### src/rtl/uart_rx_param.sv
// uart_rx_param: parametrised UART receiver with a two-flop input synchroniser,
// false-start rejection, parity/framing error flags and a small receive FIFO.
//
// Parameters:
//   CLKS_PER_BIT  rx_clk cycles per bit (>= 4)
//   DATA_BITS     data bits per frame (5..9), LSB first
//   PARITY        0 = none, 1 = odd, 2 = even
//   STOP_BITS     1 or 2
//   FIFO_DEPTH    receive FIFO entries (power of 2, >= 2)
//
// Ports:
//   rx_clk     in   receiver clock
//   rx_rst     in   synchronous active-high reset
//   rx_in      in   serial line, idle high, asynchronous to rx_clk
//   rx_out     out  data word at the FIFO head (0 when empty)
//   rx_valid   out  FIFO non-empty; rx_out/rx_perr/rx_ferr are valid
//   rx_ready   in   consumer accepts the head entry
//   rx_perr    out  head entry had a parity error
//   rx_ferr    out  head entry had a framing error
//   overrun    out  one-cycle pulse: completed frame dropped, FIFO full
//   dbg_state  out  receive FSM state (0 IDLE, 1 START, 2 DATA, 3 PARITY, 4 STOP)
//
// Handshake: an entry is transferred on every rising edge where
// rx_valid && rx_ready. rx_valid never depends on rx_ready, and the head
// entry holds stable while rx_valid = 1 and rx_ready = 0.
module uart_rx_param #(
    parameter int CLKS_PER_BIT = 521,
    parameter int DATA_BITS    = 8,
    parameter int PARITY       = 0,
    parameter int STOP_BITS    = 1,
    parameter int FIFO_DEPTH   = 4
) (
    input  logic                 rx_clk,
    input  logic                 rx_rst,
    input  logic                 rx_in,
    output logic [DATA_BITS-1:0] rx_out,
    output logic                 rx_valid,
    input  logic                 rx_ready,
    output logic                 rx_perr,
    output logic                 rx_ferr,
    output logic                 overrun,
    output logic [2:0]           dbg_state
);

    localparam int CW = $clog2(CLKS_PER_BIT + 1);
    localparam int IW = $clog2(DATA_BITS + 1);
    localparam int AW = $clog2(FIFO_DEPTH);
    localparam int EW = DATA_BITS + 2;

    localparam logic [CW-1:0] C_HALF    = CW'(CLKS_PER_BIT / 2);
    localparam logic [CW-1:0] C_LAST    = CW'(CLKS_PER_BIT - 1);
    localparam logic [IW-1:0] I_LAST    = IW'(DATA_BITS - 1);
    localparam logic          STOP_LAST = 1'(STOP_BITS - 1);
    localparam logic [AW:0]   N_FULL    = (AW + 1)'(FIFO_DEPTH);

    typedef enum logic [2:0] {
        S_IDLE   = 3'd0,
        S_START  = 3'd1,
        S_DATA   = 3'd2,
        S_PARITY = 3'd3,
        S_STOP   = 3'd4
    } state_t;

    // ---------------- synchroniser and start-edge detect ----------------
    logic       r_sync1, r_sync2, r_prev;
    logic [2:0] r_real;
    logic       w_rxs, w_fall;

    // r_real marks which stages hold real line samples rather than reset
    // values, so a line already low at reset release never looks like an edge.
    always_ff @(posedge rx_clk) begin
        if (rx_rst) begin
            r_sync1 <= 1'b1;
            r_sync2 <= 1'b1;
            r_prev  <= 1'b1;
            r_real  <= 3'b000;
        end else begin
            r_sync1 <= rx_in;
            r_sync2 <= r_sync1;
            r_prev  <= r_sync2;
            r_real  <= {r_real[1:0], 1'b1};
        end
    end

    assign w_rxs  = r_sync2;
    assign w_fall = r_real[2] & r_prev & ~r_sync2;

    // ---------------- receive FSM ----------------
    state_t                r_state, w_next;
    logic [CW-1:0]         r_cnt;
    logic [IW-1:0]         r_bit;
    logic                  r_stop;
    logic [DATA_BITS-1:0]  r_shift;
    logic                  r_perr, r_ferr;
    logic                  w_tick, w_mid, w_cnt_clr, w_push, w_par_x;

    assign w_tick  = (r_cnt == C_LAST);
    assign w_mid   = (r_cnt == C_HALF);
    assign w_par_x = (^r_shift) ^ w_rxs;

    always_ff @(posedge rx_clk) begin
        if (rx_rst) r_state <= S_IDLE;
        else        r_state <= w_next;
    end

    always_comb begin
        w_next = r_state;
        case (r_state)
            S_IDLE:   if (w_fall) w_next = S_START;
            S_START:  if (w_mid) w_next = w_rxs ? S_IDLE : S_DATA;
            S_DATA:   if (w_tick && r_bit == I_LAST)
                          w_next = (PARITY != 0) ? S_PARITY : S_STOP;
            S_PARITY: if (w_tick) w_next = S_STOP;
            S_STOP:   if (w_tick && r_stop == STOP_LAST) w_next = S_IDLE;
            default:  w_next = S_IDLE;
        endcase
    end

    always_comb begin
        w_cnt_clr = 1'b0;
        w_push    = 1'b0;
        case (r_state)
            S_IDLE:   w_cnt_clr = 1'b1;
            S_START:  w_cnt_clr = w_mid;
            S_DATA,
            S_PARITY: w_cnt_clr = w_tick;
            S_STOP: begin
                w_cnt_clr = w_tick;
                w_push    = w_tick && (r_stop == STOP_LAST);
            end
            default:  w_cnt_clr = 1'b1;
        endcase
    end

    always_ff @(posedge rx_clk) begin
        if (rx_rst) begin
            r_cnt   <= '0;
            r_bit   <= '0;
            r_stop  <= 1'b0;
            r_shift <= '0;
            r_perr  <= 1'b0;
            r_ferr  <= 1'b0;
        end else begin
            r_cnt <= w_cnt_clr ? '0 : r_cnt + 1'b1;
            case (r_state)
                S_START: if (w_mid) begin
                    r_bit  <= '0;
                    r_stop <= 1'b0;
                    r_perr <= 1'b0;
                    r_ferr <= 1'b0;
                end
                S_DATA: if (w_tick) begin
                    r_shift <= {w_rxs, r_shift[DATA_BITS-1:1]};
                    r_bit   <= r_bit + 1'b1;
                end
                // Odd parity expects the XOR of data and parity to be 1.
                S_PARITY: if (w_tick) r_perr <= (PARITY == 1) ? ~w_par_x : w_par_x;
                S_STOP: if (w_tick) begin
                    if (!w_rxs) r_ferr <= 1'b1;
                    r_stop <= r_stop + 1'b1;
                end
                default: ;
            endcase
        end
    end

    // ---------------- receive FIFO ----------------
    logic [EW-1:0] r_mem [FIFO_DEPTH];
    logic [AW-1:0] r_wr, r_rd;
    logic [AW:0]   r_count;
    logic          r_overrun;
    logic          w_full, w_empty, w_pop, w_wr;
    logic [EW-1:0] w_head;

    assign w_full  = (r_count == N_FULL);
    assign w_empty = (r_count == '0);
    assign w_pop   = ~w_empty & rx_ready;
    // A pop frees the slot in the same cycle, so a push into a full FIFO
    // that is being drained still succeeds.
    assign w_wr    = w_push & (~w_full | w_pop);

    always_ff @(posedge rx_clk) begin
        if (w_wr) r_mem[r_wr] <= {r_shift, r_perr, r_ferr | ~w_rxs};
    end

    always_ff @(posedge rx_clk) begin
        if (rx_rst) begin
            r_wr      <= '0;
            r_rd      <= '0;
            r_count   <= '0;
            r_overrun <= 1'b0;
        end else begin
            if (w_wr)  r_wr <= r_wr + 1'b1;
            if (w_pop) r_rd <= r_rd + 1'b1;
            case ({w_wr, w_pop})
                2'b10:   r_count <= r_count + 1'b1;
                2'b01:   r_count <= r_count - 1'b1;
                default: r_count <= r_count;
            endcase
            r_overrun <= w_push & w_full & ~w_pop;
        end
    end

    assign w_head    = r_mem[r_rd];
    assign rx_valid  = ~w_empty;
    assign rx_out    = rx_valid ? w_head[EW-1:2] : '0;
    assign rx_perr   = rx_valid ? w_head[1] : 1'b0;
    assign rx_ferr   = rx_valid ? w_head[0] : 1'b0;
    assign overrun   = r_overrun;
    assign dbg_state = r_state;

endmodule

### config.mk
export PLATFORM = ihp-sg13g2
export DESIGN_NAME = uart_rx_param
export DESIGN_NICKNAME = d
export VERILOG_FILES = /design/src/rtl/uart_rx_param.sv
export SDC_FILE = /design/constraint.sdc
export NUM_CORES = 1
export LEC_CHECK = 0
export BUFFER_PORTS_ARGS = -buffer_cell sg13g2_buf_2
export CAP_MARGIN = 10
export CORE_MARGIN = 22
export CORE_UTILIZATION = 61
export CTS_CLUSTER_DIAMETER = 80
export DETAILED_ROUTE_END_ITERATION = 7
export GPL_TIMING_DRIVEN = 0
export PLACE_DENSITY = 0.82
export SYNTH_ARGS = -nofsm -noshare
export SYNTH_HDL_FRONTEND = slang
export SYNTH_SLANG_ARGS = --single-unit
### constraint.sdc
create_clock -name rx_clk -period 2.7 [get_ports rx_clk]
set_clock_uncertainty 0.1 [all_clocks]
set_input_delay 0.81 -clock rx_clk [delete_from_list [all_inputs] [get_ports rx_clk]]
set_output_delay 0.81 -clock rx_clk [all_outputs]
set_load 0.005 [all_outputs]
Yosys cells after proc, flatten, opt, wreduce, memory -nomap -nowiden
Memory sizes are Yosys's and may differ from the RTL's. A register that Yosys moved wholly into a read port is not among the register bits.
Index checks and enable logic that the tools add are counted.
- memories kept: 1
- bits in registers: 42
- input port bits: 4
- RAM bits: 40
- output and inout port bits: 15
- word-level logic and storage cells: 102
- mux-type cells: 29
- add/sub/neg operators: 7
- reductions and logical operators: 17
- bitwise logic cells: 14
- equality and inequality tests: 18
- memory list (name ; words ; width ; read ports ; clocked after memory_dff ; wr ports ; line ; RTL):
    r_mem ; 4 ; 10 ; 1 ; 1 ; 1 ; 168 ; logic [EW-1:0] r_mem [FIFO_DEPTH];
- operator list (kind ; number):
    2-bit != test, second input constant ; 8
    3-bit two-way mux ; 5
    3-bit one-hot mux with 5 select lines ; 1
    1-bit two-way mux ; 11
    10-bit by 1-bit adder with 10-bit output, second input constant ; 1
    10-bit equality test, second input constant ; 1
    10-bit by 9-bit equality test with 1-bit output, second input constant ; 1
    3-bit AND reduction ; 3
    4-bit two-way mux ; 2
    8-bit two-way mux ; 1
    1-bit one-hot mux with 2 select lines ; 4
    4-bit one-hot mux with 2 select lines ; 1
    2-bit nonzero test ; 4
    8-bit XOR reduction ; 1
    1-bit bitwise AND ; 6
    3-bit by 2-bit equality test with 1-bit output, second input constant ; 2
    3-bit equality test, second input constant ; 2
    3-bit logical NOT ; 2
    2-bit two-way mux ; 3
    3-bit one-hot mux with 2 select lines ; 1
    1-bit NOT ; 5
    5-bit AND reduction ; 1
    2-bit by 1-bit adder with 2-bit output, second input constant ; 2
    4-bit by 1-bit adder with 4-bit output, second input constant ; 1
    14 further kinds ; 16

Logic depth before layout (Yosys ltp)
Gate-level depths: netlist (run 1).
- depth after elaboration: 7
- gate-level depth with buffers: 7
- depth with buffers taken out: 5

Worst setup path before layout (run 1)
No wires, ideal clock.
- kind: reg-to-output
- start point: reg with a tool-made name
- end point: out rx_ferr
- setup slack: 0.914 ns
- arrival time: 0.876 ns
- required time: 1.790 ns
- stages on the path, launching flop included: 4
- path buffers: 1
- cell sequence: dfrbpq_1 > buf_1 > mux4_1 > and2_1
- RTL lines (element ; line ; RTL):
    to (decl) ; 40 ; output logic rx_ferr,

==> metrics.yaml, run 1 <==
fp.dieH_um: 155
critical_path_class: "reg -> out"
muxShareOfSynthArea_pct: 16.8
antenna_found_initial: 0
drtAntennaViolNets: 0
drc: 0
clk_path_buf_depth: 2
netlist_instances: 359
ff_latch_area_um2: 4120
reg2reg_slack_ns: 0.67
syn_area_um2: 7450
area_growth_pct: 17.9
status: "complete, but fails checks"
synth_xor_xnor_area_share_pct: 4.09
min_period_ns: 2.51
htreeDepth: 4
synth-simple-area-share_pct: 17.4
synth_flop_cell: "dfrbpq_1"
post_cts_resized: 0
fp-row-count: 29
nets: 499
relSlewSlack_pct: 81.4
rsz0062_at_grt: "false"
hold_viol_final: 0
routed_via_density: 5.73
hpwl_mm: 8.97
io_pins: 19
fin_ws_ns: 0.193
cts_buffers: 17
fmax_mhz: 399
slew_violations: 0
synth_comb_area_leader: "simple AND/OR/NAND/NOR gates"
tap_cells: 0
seq_area_frac_synth_pct: 55.2
ys_ff_latch: 84
hold_buffers: 0
routedWlPerCell_um: 23.1
grt_use_total_pct: 7.05
insertion_delay_ns: 0.33
port_buffers: 17
avgSynthCellArea_um2: 20.8
n_antenna_cell: 0
grt_pass1_vias: 2952
yosysMostFrequentCell: "dfrbpq_1"
crit_required_ns: 1.79
yosysTopAreaCellShare_pct: 55.2
end_kind: "output port"
coreArea_um2: 12100
fin_setup_tns_ns: 0
violations: "max-fanout violations"
drt_pass1_iterations: 4
critical_path_arrival_ns: 1.60
cp_max_fo: 8
fin_util_pct: 72.6
setup_viol_count_final: 0
drive_gt1_share_pct: 8.71
synth_common_cells: "dfrbpq_1, mux2_1, nand2_1"
worstMarginPinSlew_ns: 0.465
vias: 2894
period_share_pct: 92.8
place.gp.congestion: 0.460
cts_sinks: 84
yosys.cell_types.count: 30
nFillCells: 521
min_from: "r_real[0]$_DFF_P_"
preCtsSetupSlack_ns: 0.449
routed_wirelength_mm: 11.6
multi_input_area_um2: 3130
grt.overflow.total: 0
synth-compound-area-share_pct: 3.77
initial_core_util_pct: 61.6
r2r_start: "r_cnt[0]$_SDFF_PP0_"
ir_drop_uv: 4220
synth_top_area_cell: "dfrbpq_1"
grt_max_degree: 17
start_kind: "register"
cts_setup_buffers: 0
clk_pin_slew_ns: 0.03
drv_fanout: 1
clk_root_buffer_cell: "buf_4"
p_leak_nw: 256
grt_pass1_wl_mm: 18.7
cap_violations: 0
drt_iter0_drc: 139
power_density_nw_per_um2: 295
die_w_um: 155
die_area_um2: 23900
synthTopCellsByArea: "dfrbpq_1, mux2_1, mux4_1, nand2_1, nor2_1"
yosysWarnings: 1
tritoncts: "built"
hp-class: "reg -> reg"
==> layer usage <==
layer / routed length, µm / part of all wire (%) / track usage (%) / vias up
Metal1: - / - / - / 1528
Metal4: 312 / 2.7 / 0 / 0
Metal5: 0 / 0 / 0 / -
Metal2: 6750 / 58 / 19.5 / 1294
Metal3: 4590 / 39 / 9.90 / 72
==> critical path, cell delays in order (launching register included) <==
cell and delay, ns:
dfrbpq_1 0.18, buf_1 0.16, buf_1 0.41, mux4_1 0.35, and2_1 0.09, buf_2 0.07
==> cell type report <==
cell class	instances	share of cell area, %
plain buffers	17	1.88
inverters	6	0.372
flip-flops and latches	84	46.8
clock inverters	12	0.743
clock buffers	17	4.46
repair buffers	34	3.16
tie cells	84	6.94
multi-input cells	251	35.6
==> placed cells by master (no fill, tap or decap), types with 16 or more instances in the layout <==
cell      instances
a21oi_1          19
buf_1            27
buf_2            22
buf_8            18
dfrbpq_1         84
inv_1            18
mux2_1           48
nand2_1          36
nor2_1           24
nor2b_1          16
tiehi            84
==> power breakdown <==
part | switching, mW | internal (mW) | total [mW]
Combinational | 0.0696 | 0.0408 | 0.110
Sequential | 0.00532 | 1.69 | 1.70
Clock | 0.321 | 0.460 | 0.781
==> state kept, by name, indices dropped and copies added, names as in the netlist, named ones only <==
signal and count:
r_shift 8, r_cnt 10, overrun 1, r_ferr 1, r_count 3, r_stop 1
r_sync1 1, r_sync2 1, r_real 3, dbg_state 3, r_prev 1, r_mem 40
r_wr 2, r_rd 2, r_bit 4, r_perr 1
==> per-stage QoR <==
| step | instances | power [mW] | instance area [µm²] | hold slack [ns] |
|---|---|---|---|---|
| after floorplan | 442 | 1.79 | 8050 | 0.146 |
| after global placement | 459 | 1.81 | 8210 | 0.148 |
| after detailed placement | 476 | 1.82 | 8330 | 0.151 |
| after CTS | 505 | 2.60 | 8790 | 0.154 |
| after global routing | 505 | 2.66 | 8790 | 0.167 |
| final | 505 | 2.59 | 8790 | 0.157 |
==> kinds of logic after synthesis <==
logic type,after synthesis
simple gates,142
flops,84
mux,58
compound gates,30
buf+inv,23
xor+xnor,21
other cells,1
==> final timing paths <==
kind / to / cells past startpoint
worst min register to register: r_real[1]$_SDFF_PP0_ / 1
worst max register to register: r_mem[2][3]$_DFFE_PP_ / 7
worst max-delay path: rx_out[0] / 5
worst min-delay path: r_real[1]$_SDFF_PP0_ / 1
No activity file was read; power rests on OpenSTA's default activity.
==> run 2, diff against run 1 <==
--- a/config.mk
+++ b/config.mk
@@ -7,6 +7,7 @@
 export LEC_CHECK = 0
 export BUFFER_PORTS_ARGS = -buffer_cell sg13g2_buf_2
 export CAP_MARGIN = 10
+export CORE_ASPECT_RATIO = 0.7
 export CORE_MARGIN = 22
 export CORE_UTILIZATION = 61
 export CTS_CLUSTER_DIAMETER = 80
==> metrics.yaml, run 2 (synthesis gave the netlist of run 1 again) <==
largest_register: "r_mem"
seqPwrFrac_pct: 65.4
post_cts_resized: 0
setup.worst_path.end: "rx_out[2]"
cp_num_buf_inv: 3
routedWlPerCell_um: 22.8
clk_pin_slew_ns: 0.04
cp_max_fo: 8
grt_pass1_vias: 3002
clk_path_buf_depth: 2
htreeDepth: 4
netSwitchingFraction_pct: 15.5
port_buffers: 17
die_w_um: 176
grt_max_degree: 17
slew_violations: 0
rsz0062_at_grt: "false"
coreArea_um2: 12000
min_period_ns: 2.43
pwr-share-clk_pct: 30.3
critPathMaxStageDelay_ns: 0.37
fp.dieH_um: 136
p_int_mw: 2.19
path_delay_family: "buffers and inverters"
area_growth_pct: 17.9
cts_setup_buffers: 0
finalPower_mw: 2.60
hp-class: "reg -> reg"
grt_use_total_pct: 6.92
clk_root_buffer_cell: "buf_4"
period_share_pct: 90.2
end_kind: "output port"
violations: "max-fanout violations"
layout_common_cells: "dfrbpq_1, tiehi, mux2_1"
wl_metal3_mm: 5.22
crit_path_frequent_cell: "buf_1"
cts_buffers: 17
drive_gt1_share_pct: 8.71
r2r-end: "r_mem[2][3]$_DFFE_PP_"
drv_fanout: 1
nets: 499
crit_slowest_cell: "buf_1"
grt_pass1_wl_mm: 18.6
routed_via_density: 5.59
start_kind: "register"
die_area_um2: 24000
reg2reg_slack_ns: 0.64
drt_pass1_iterations: 4
status: "complete, but fails checks"
drc: 0
drt_iter0_drc: 190
worstMarginPinSlew_ns: 0.419
tap_cells: 0
crit_cells: 5
grt.overflow.total: 0
io_pins: 19
critical_path_class: "reg -> out"
fmax_mhz: 411
hold_buffers: 0
insertion_delay_ns: 0.34
place.gp.congestion: 0.471
p_leak_nw: 248
relSlewSlack_pct: 83.3
reg_top3: "r_mem x40, r_cnt x10, r_shift x8"
tritoncts: "built"
antenna_found_initial: 0
n_antenna_cell: 0
setup_viol_count_final: 0
largest_reg_flops: 40
hold_viol_final: 0
path_cells: "buf_1, buf_1, mux4_1, and2_1, buf_2"
fin_ws_ns: 0.266
power_density_nw_per_um2: 295
fp-row-count: 24
initial_core_util_pct: 62.2
critical_path_arrival_ns: 1.52
routed_wirelength_mm: 11.5
whs_ns: 0.150
fin_setup_tns_ns: 0
cap_violations: 0
vias: 2822
dr_wl_metal4_um: 154
drtAntennaViolNets: 0
r2r_start: "r_cnt[0]$_SDFF_PP0_"
drt-metal2-wl_mm: 6.12
cts_sinks: 84
p_sw_uw: 403
crit_required_ns: 1.79
combPwrFrac_pct: 4.3
preCtsSetupSlack_ns: 0.503
ir_drop_uv: 5880
rr_worst_depth: 7
hpwl_mm: 8.77
[run 2: area by class of cell]
class                           instances  area (µm²)
Inverter                                6        32.7
Tie cell                               84         610
Clock inverter                         12        65.3
Buffer                                 17         165
Multi-Input combinational cell        251        3130
Timing Repair Buffer                   34         278
Clock buffer                           17         392
Sequential cell                        84        4120
Fill cell                             504        3190
[run 2: metrics by stage]
stage	utilization [%]	instance area, µm²	instances
2_1_floorplan	-	8050	442
3_3_place_gp	68.5	8210	459
3_5_place_dp	69.6	8330	476
4_1_cts	73.4	8790	505
5_1_grt	73.4	8790	505
6_report	73.4	8790	505
[run 2: how the worst min path moves through the flow]
stage                 startpoint              endpoint  slack [ns]  cells after the start
6_report       r_real[0]$_DFF_P_  r_real[1]$_SDFF_PP0_        0.15                      1
5_1_grt        r_real[0]$_DFF_P_  r_real[1]$_SDFF_PP0_        0.16                      1
4_1_cts        r_real[0]$_DFF_P_  r_real[1]$_SDFF_PP0_        0.16                      1
3_5_place_dp   r_real[0]$_DFF_P_  r_real[1]$_SDFF_PP0_        0.15                      1
3_3_place_gp   r_real[0]$_DFF_P_  r_real[1]$_SDFF_PP0_        0.15                      1
2_1_floorplan  r_real[0]$_DFF_P_  r_real[1]$_SDFF_PP0_        0.15                      1
[run 2: power by group through the flow]
| stage | registers (mW) | logic (mW) | clock network (mW) |
|---|---|---|---|
| final | 1.70 | 0.111 | 0.787 |
| after global routing | 1.70 | 0.124 | 0.848 |
| after CTS | 1.70 | 0.107 | 0.802 |
| after detailed placement | 1.72 | 0.106 | 0 |
| after global placement | 1.72 | 0.0988 | 0 |
| after floorplan | 1.71 | 0.0791 | 0 |
[run 2: per-layer routing]
layer	track usage, %	vias up	share of wire, %
Metal1	-	1535	-
Metal4	0	2	1.3
Metal3	11.1	42	45
Metal2	17.5	1243	53
Metal5	0	-	0.078
==> run 3, diff against run 2 <==
--- a/config.mk
+++ b/config.mk
@@ -12,7 +12,7 @@
 export CORE_UTILIZATION = 61
 export CTS_CLUSTER_DIAMETER = 80
 export DETAILED_ROUTE_END_ITERATION = 7
-export GPL_TIMING_DRIVEN = 0
+export GPL_TIMING_DRIVEN = 1
 export PLACE_DENSITY = 0.82
 export SYNTH_ARGS = -nofsm -noshare
 export SYNTH_HDL_FRONTEND = slang
==> constraint.sdc (replaced) <==
create_clock -name rx_clk -period 2.7 [get_ports rx_clk]
set_clock_uncertainty 0.1 [all_clocks]
set_input_delay 0 -clock rx_clk [delete_from_list [all_inputs] [get_ports rx_clk]]
set_output_delay 0 -clock rx_clk [all_outputs]
set_load 0.005 [all_outputs]
==> metrics.yaml, run 3 (synthesis gave the netlist of run 1 again) <==
r2r_start: "r_cnt[0]$_SDFF_PP0_"
routedWlPerCell_um: 23.6
grt_use_total_pct: 7.00
layout_common_cells: "dfrbpq_1, tiehi, mux2_1"
post_cts_resized: 0
drive_gt1_share_pct: 7.71
drv_fanout: 1
r2r-end: "r_mem[2][6]$_DFFE_PP_"
tap_cells: 0
critPathMaxStageDelay_ns: 0.31
cap_violations: 0
cts_sinks: 84
status: "complete, but fails checks"
routed_via_density: 5.59
grt_pass1_vias: 2944
end_kind: "register"
largest_reg_flops: 40
p_int_mw: 2.19
fp.dieH_um: 136
finalInstanceArea_um2: 8690
rsz0062_at_grt: "false"
start_kind: "register"
netSwitchingFraction_pct: 15.4
clk_path_buf_depth: 2
fp-row-count: 24
initial_core_util_pct: 62.2
tritoncts: "built"
fmax_mhz: 499
die_area_um2: 24000
grt.overflow.total: 0
relSlewSlack_pct: 81.9
htreeDepth: 4
largest_register: "r_mem"
coreArea_um2: 12000
p_sw_uw: 400
reg_top3: "r_mem x40, r_cnt x10, r_shift x8"
critical_path_class: "reg -> reg"
drt_pass1_iterations: 4
crit_slowest_cell: "nor4_2"
place.gp.congestion: 0.473
routed_wirelength_mm: 11.6
power_density_nw_per_um2: 298
critical_path_arrival_ns: 2.13
cts_buffers: 17
grt_max_degree: 17
antenna_found_initial: 0
crit_start: "r_cnt[0]$_SDFF_PP0_"
period_share_pct: 74.3
io_pins: 19
cp_max_fo: 8
fin_setup_tns_ns: 0
combPwrFrac_pct: 4.1
slew_violations: 0
min_from: "rx_rst"
violations: "max-fanout violations"
hold_buffers: 3
cts_setup_buffers: 0
min_period_ns: 2.01
vias: 2757
drc: 0
area_growth_pct: 16.6
pwr-share-clk_pct: 30.3
ir_drop_uv: 6340
placedInstanceArea_um2: 8180
insertion_delay_ns: 0.34
drt_iter0_drc: 136
setup.worst_path.end: "r_mem[2][6]$_DFFE_PP_"
crit_required_ns: 2.82
drtAntennaViolNets: 0
hp-class: "in -> reg"
path_cells: "or4_1, or2_1, nor4_2, and4_1, buf_1, mux2_1"
n_antenna_cell: 0
grt_pass1_wl_mm: 18.8
seqPwrFrac_pct: 65.6
hold_viol_final: 0
worstMarginPinSlew_ns: 0.454
clk_root_buffer_cell: "buf_4"
nets: 487
p_leak_nw: 254
setup_viol_count_final: 0
rr_worst_depth: 6
die_w_um: 176
reg2reg_slack_ns: 0.69
clk_pin_slew_ns: 0.04
hpwl_mm: 8.91
port_buffers: 18
==> run 3: final cells by class <==
| type | count | area (µm²) |
|---|---|---|
| clock buffers | 17 | 392 |
| clock inverters | 12 | 65.3 |
| fillers | 516 | 3290 |
| inverters | 6 | 32.7 |
| multi-input cells | 251 | 3130 |
| flip-flops and latches | 84 | 4120 |
| tie cells | 84 | 610 |
| repair buffers | 39 | 343 |
==> run 3: through the flow <==
step | cells | total power [mW] | util (%) | worst slack [ns] | hold WS [ns]
finish | 493 | 2.59 | 72.6 | 0.694 | 0.0879
global route | 493 | 2.67 | 72.6 | 0.565 | 0.0623
CTS | 493 | 2.60 | 72.6 | 0.699 | 0.0739
detailed placement | 461 | 1.82 | 68.3 | 0.688 | 0.0597
global placement | 461 | 1.82 | 68.3 | 0.775 | 0.0552
floorplan | 442 | 1.79 | - | 1.17 | 0.00517
==> run 3: metal layers <==
layer	up-vias	wire length [µm]	GRT usage, %
Metal1	1505	-	-
Metal2	1205	6130	17.6
Metal4	0	221	0
Metal5	-	0	0
Metal3	47	5290	11.3
==> run 3: how the worst min path moves through the flow <==
stage               cells after the start              endpoint  slack, ns
floorplan                               1    r_sync1$_SDFF_PP1_      0.005
global placement                        2  r_wr[1]$_SDFFE_PP0P_       0.06
detailed placement                      2  r_wr[1]$_SDFFE_PP0P_       0.06
CTS                                     3  r_wr[1]$_SDFFE_PP0P_       0.07
global route                            3    r_sync1$_SDFF_PP1_       0.06
finish                                  3  r_wr[1]$_SDFFE_PP0P_       0.09
==> run 3: critical path: cells and delay by family (launching register included) <==
kind	cells	cell delay [ns]
mux	1	0.23
simple gates	4	1.06
buf+inv	1	0.27
flops	1	0.22
==> run 3: power by group through the flow <==
stage	sequential, mW	combinational [mW]	clock, mW
after global routing	1.70	0.119	0.849
after floorplan	1.71	0.0791	0
after global placement	1.72	0.0987	0
final	1.70	0.107	0.785
after CTS	1.70	0.103	0.801
after detailed placement	1.72	0.0999	0
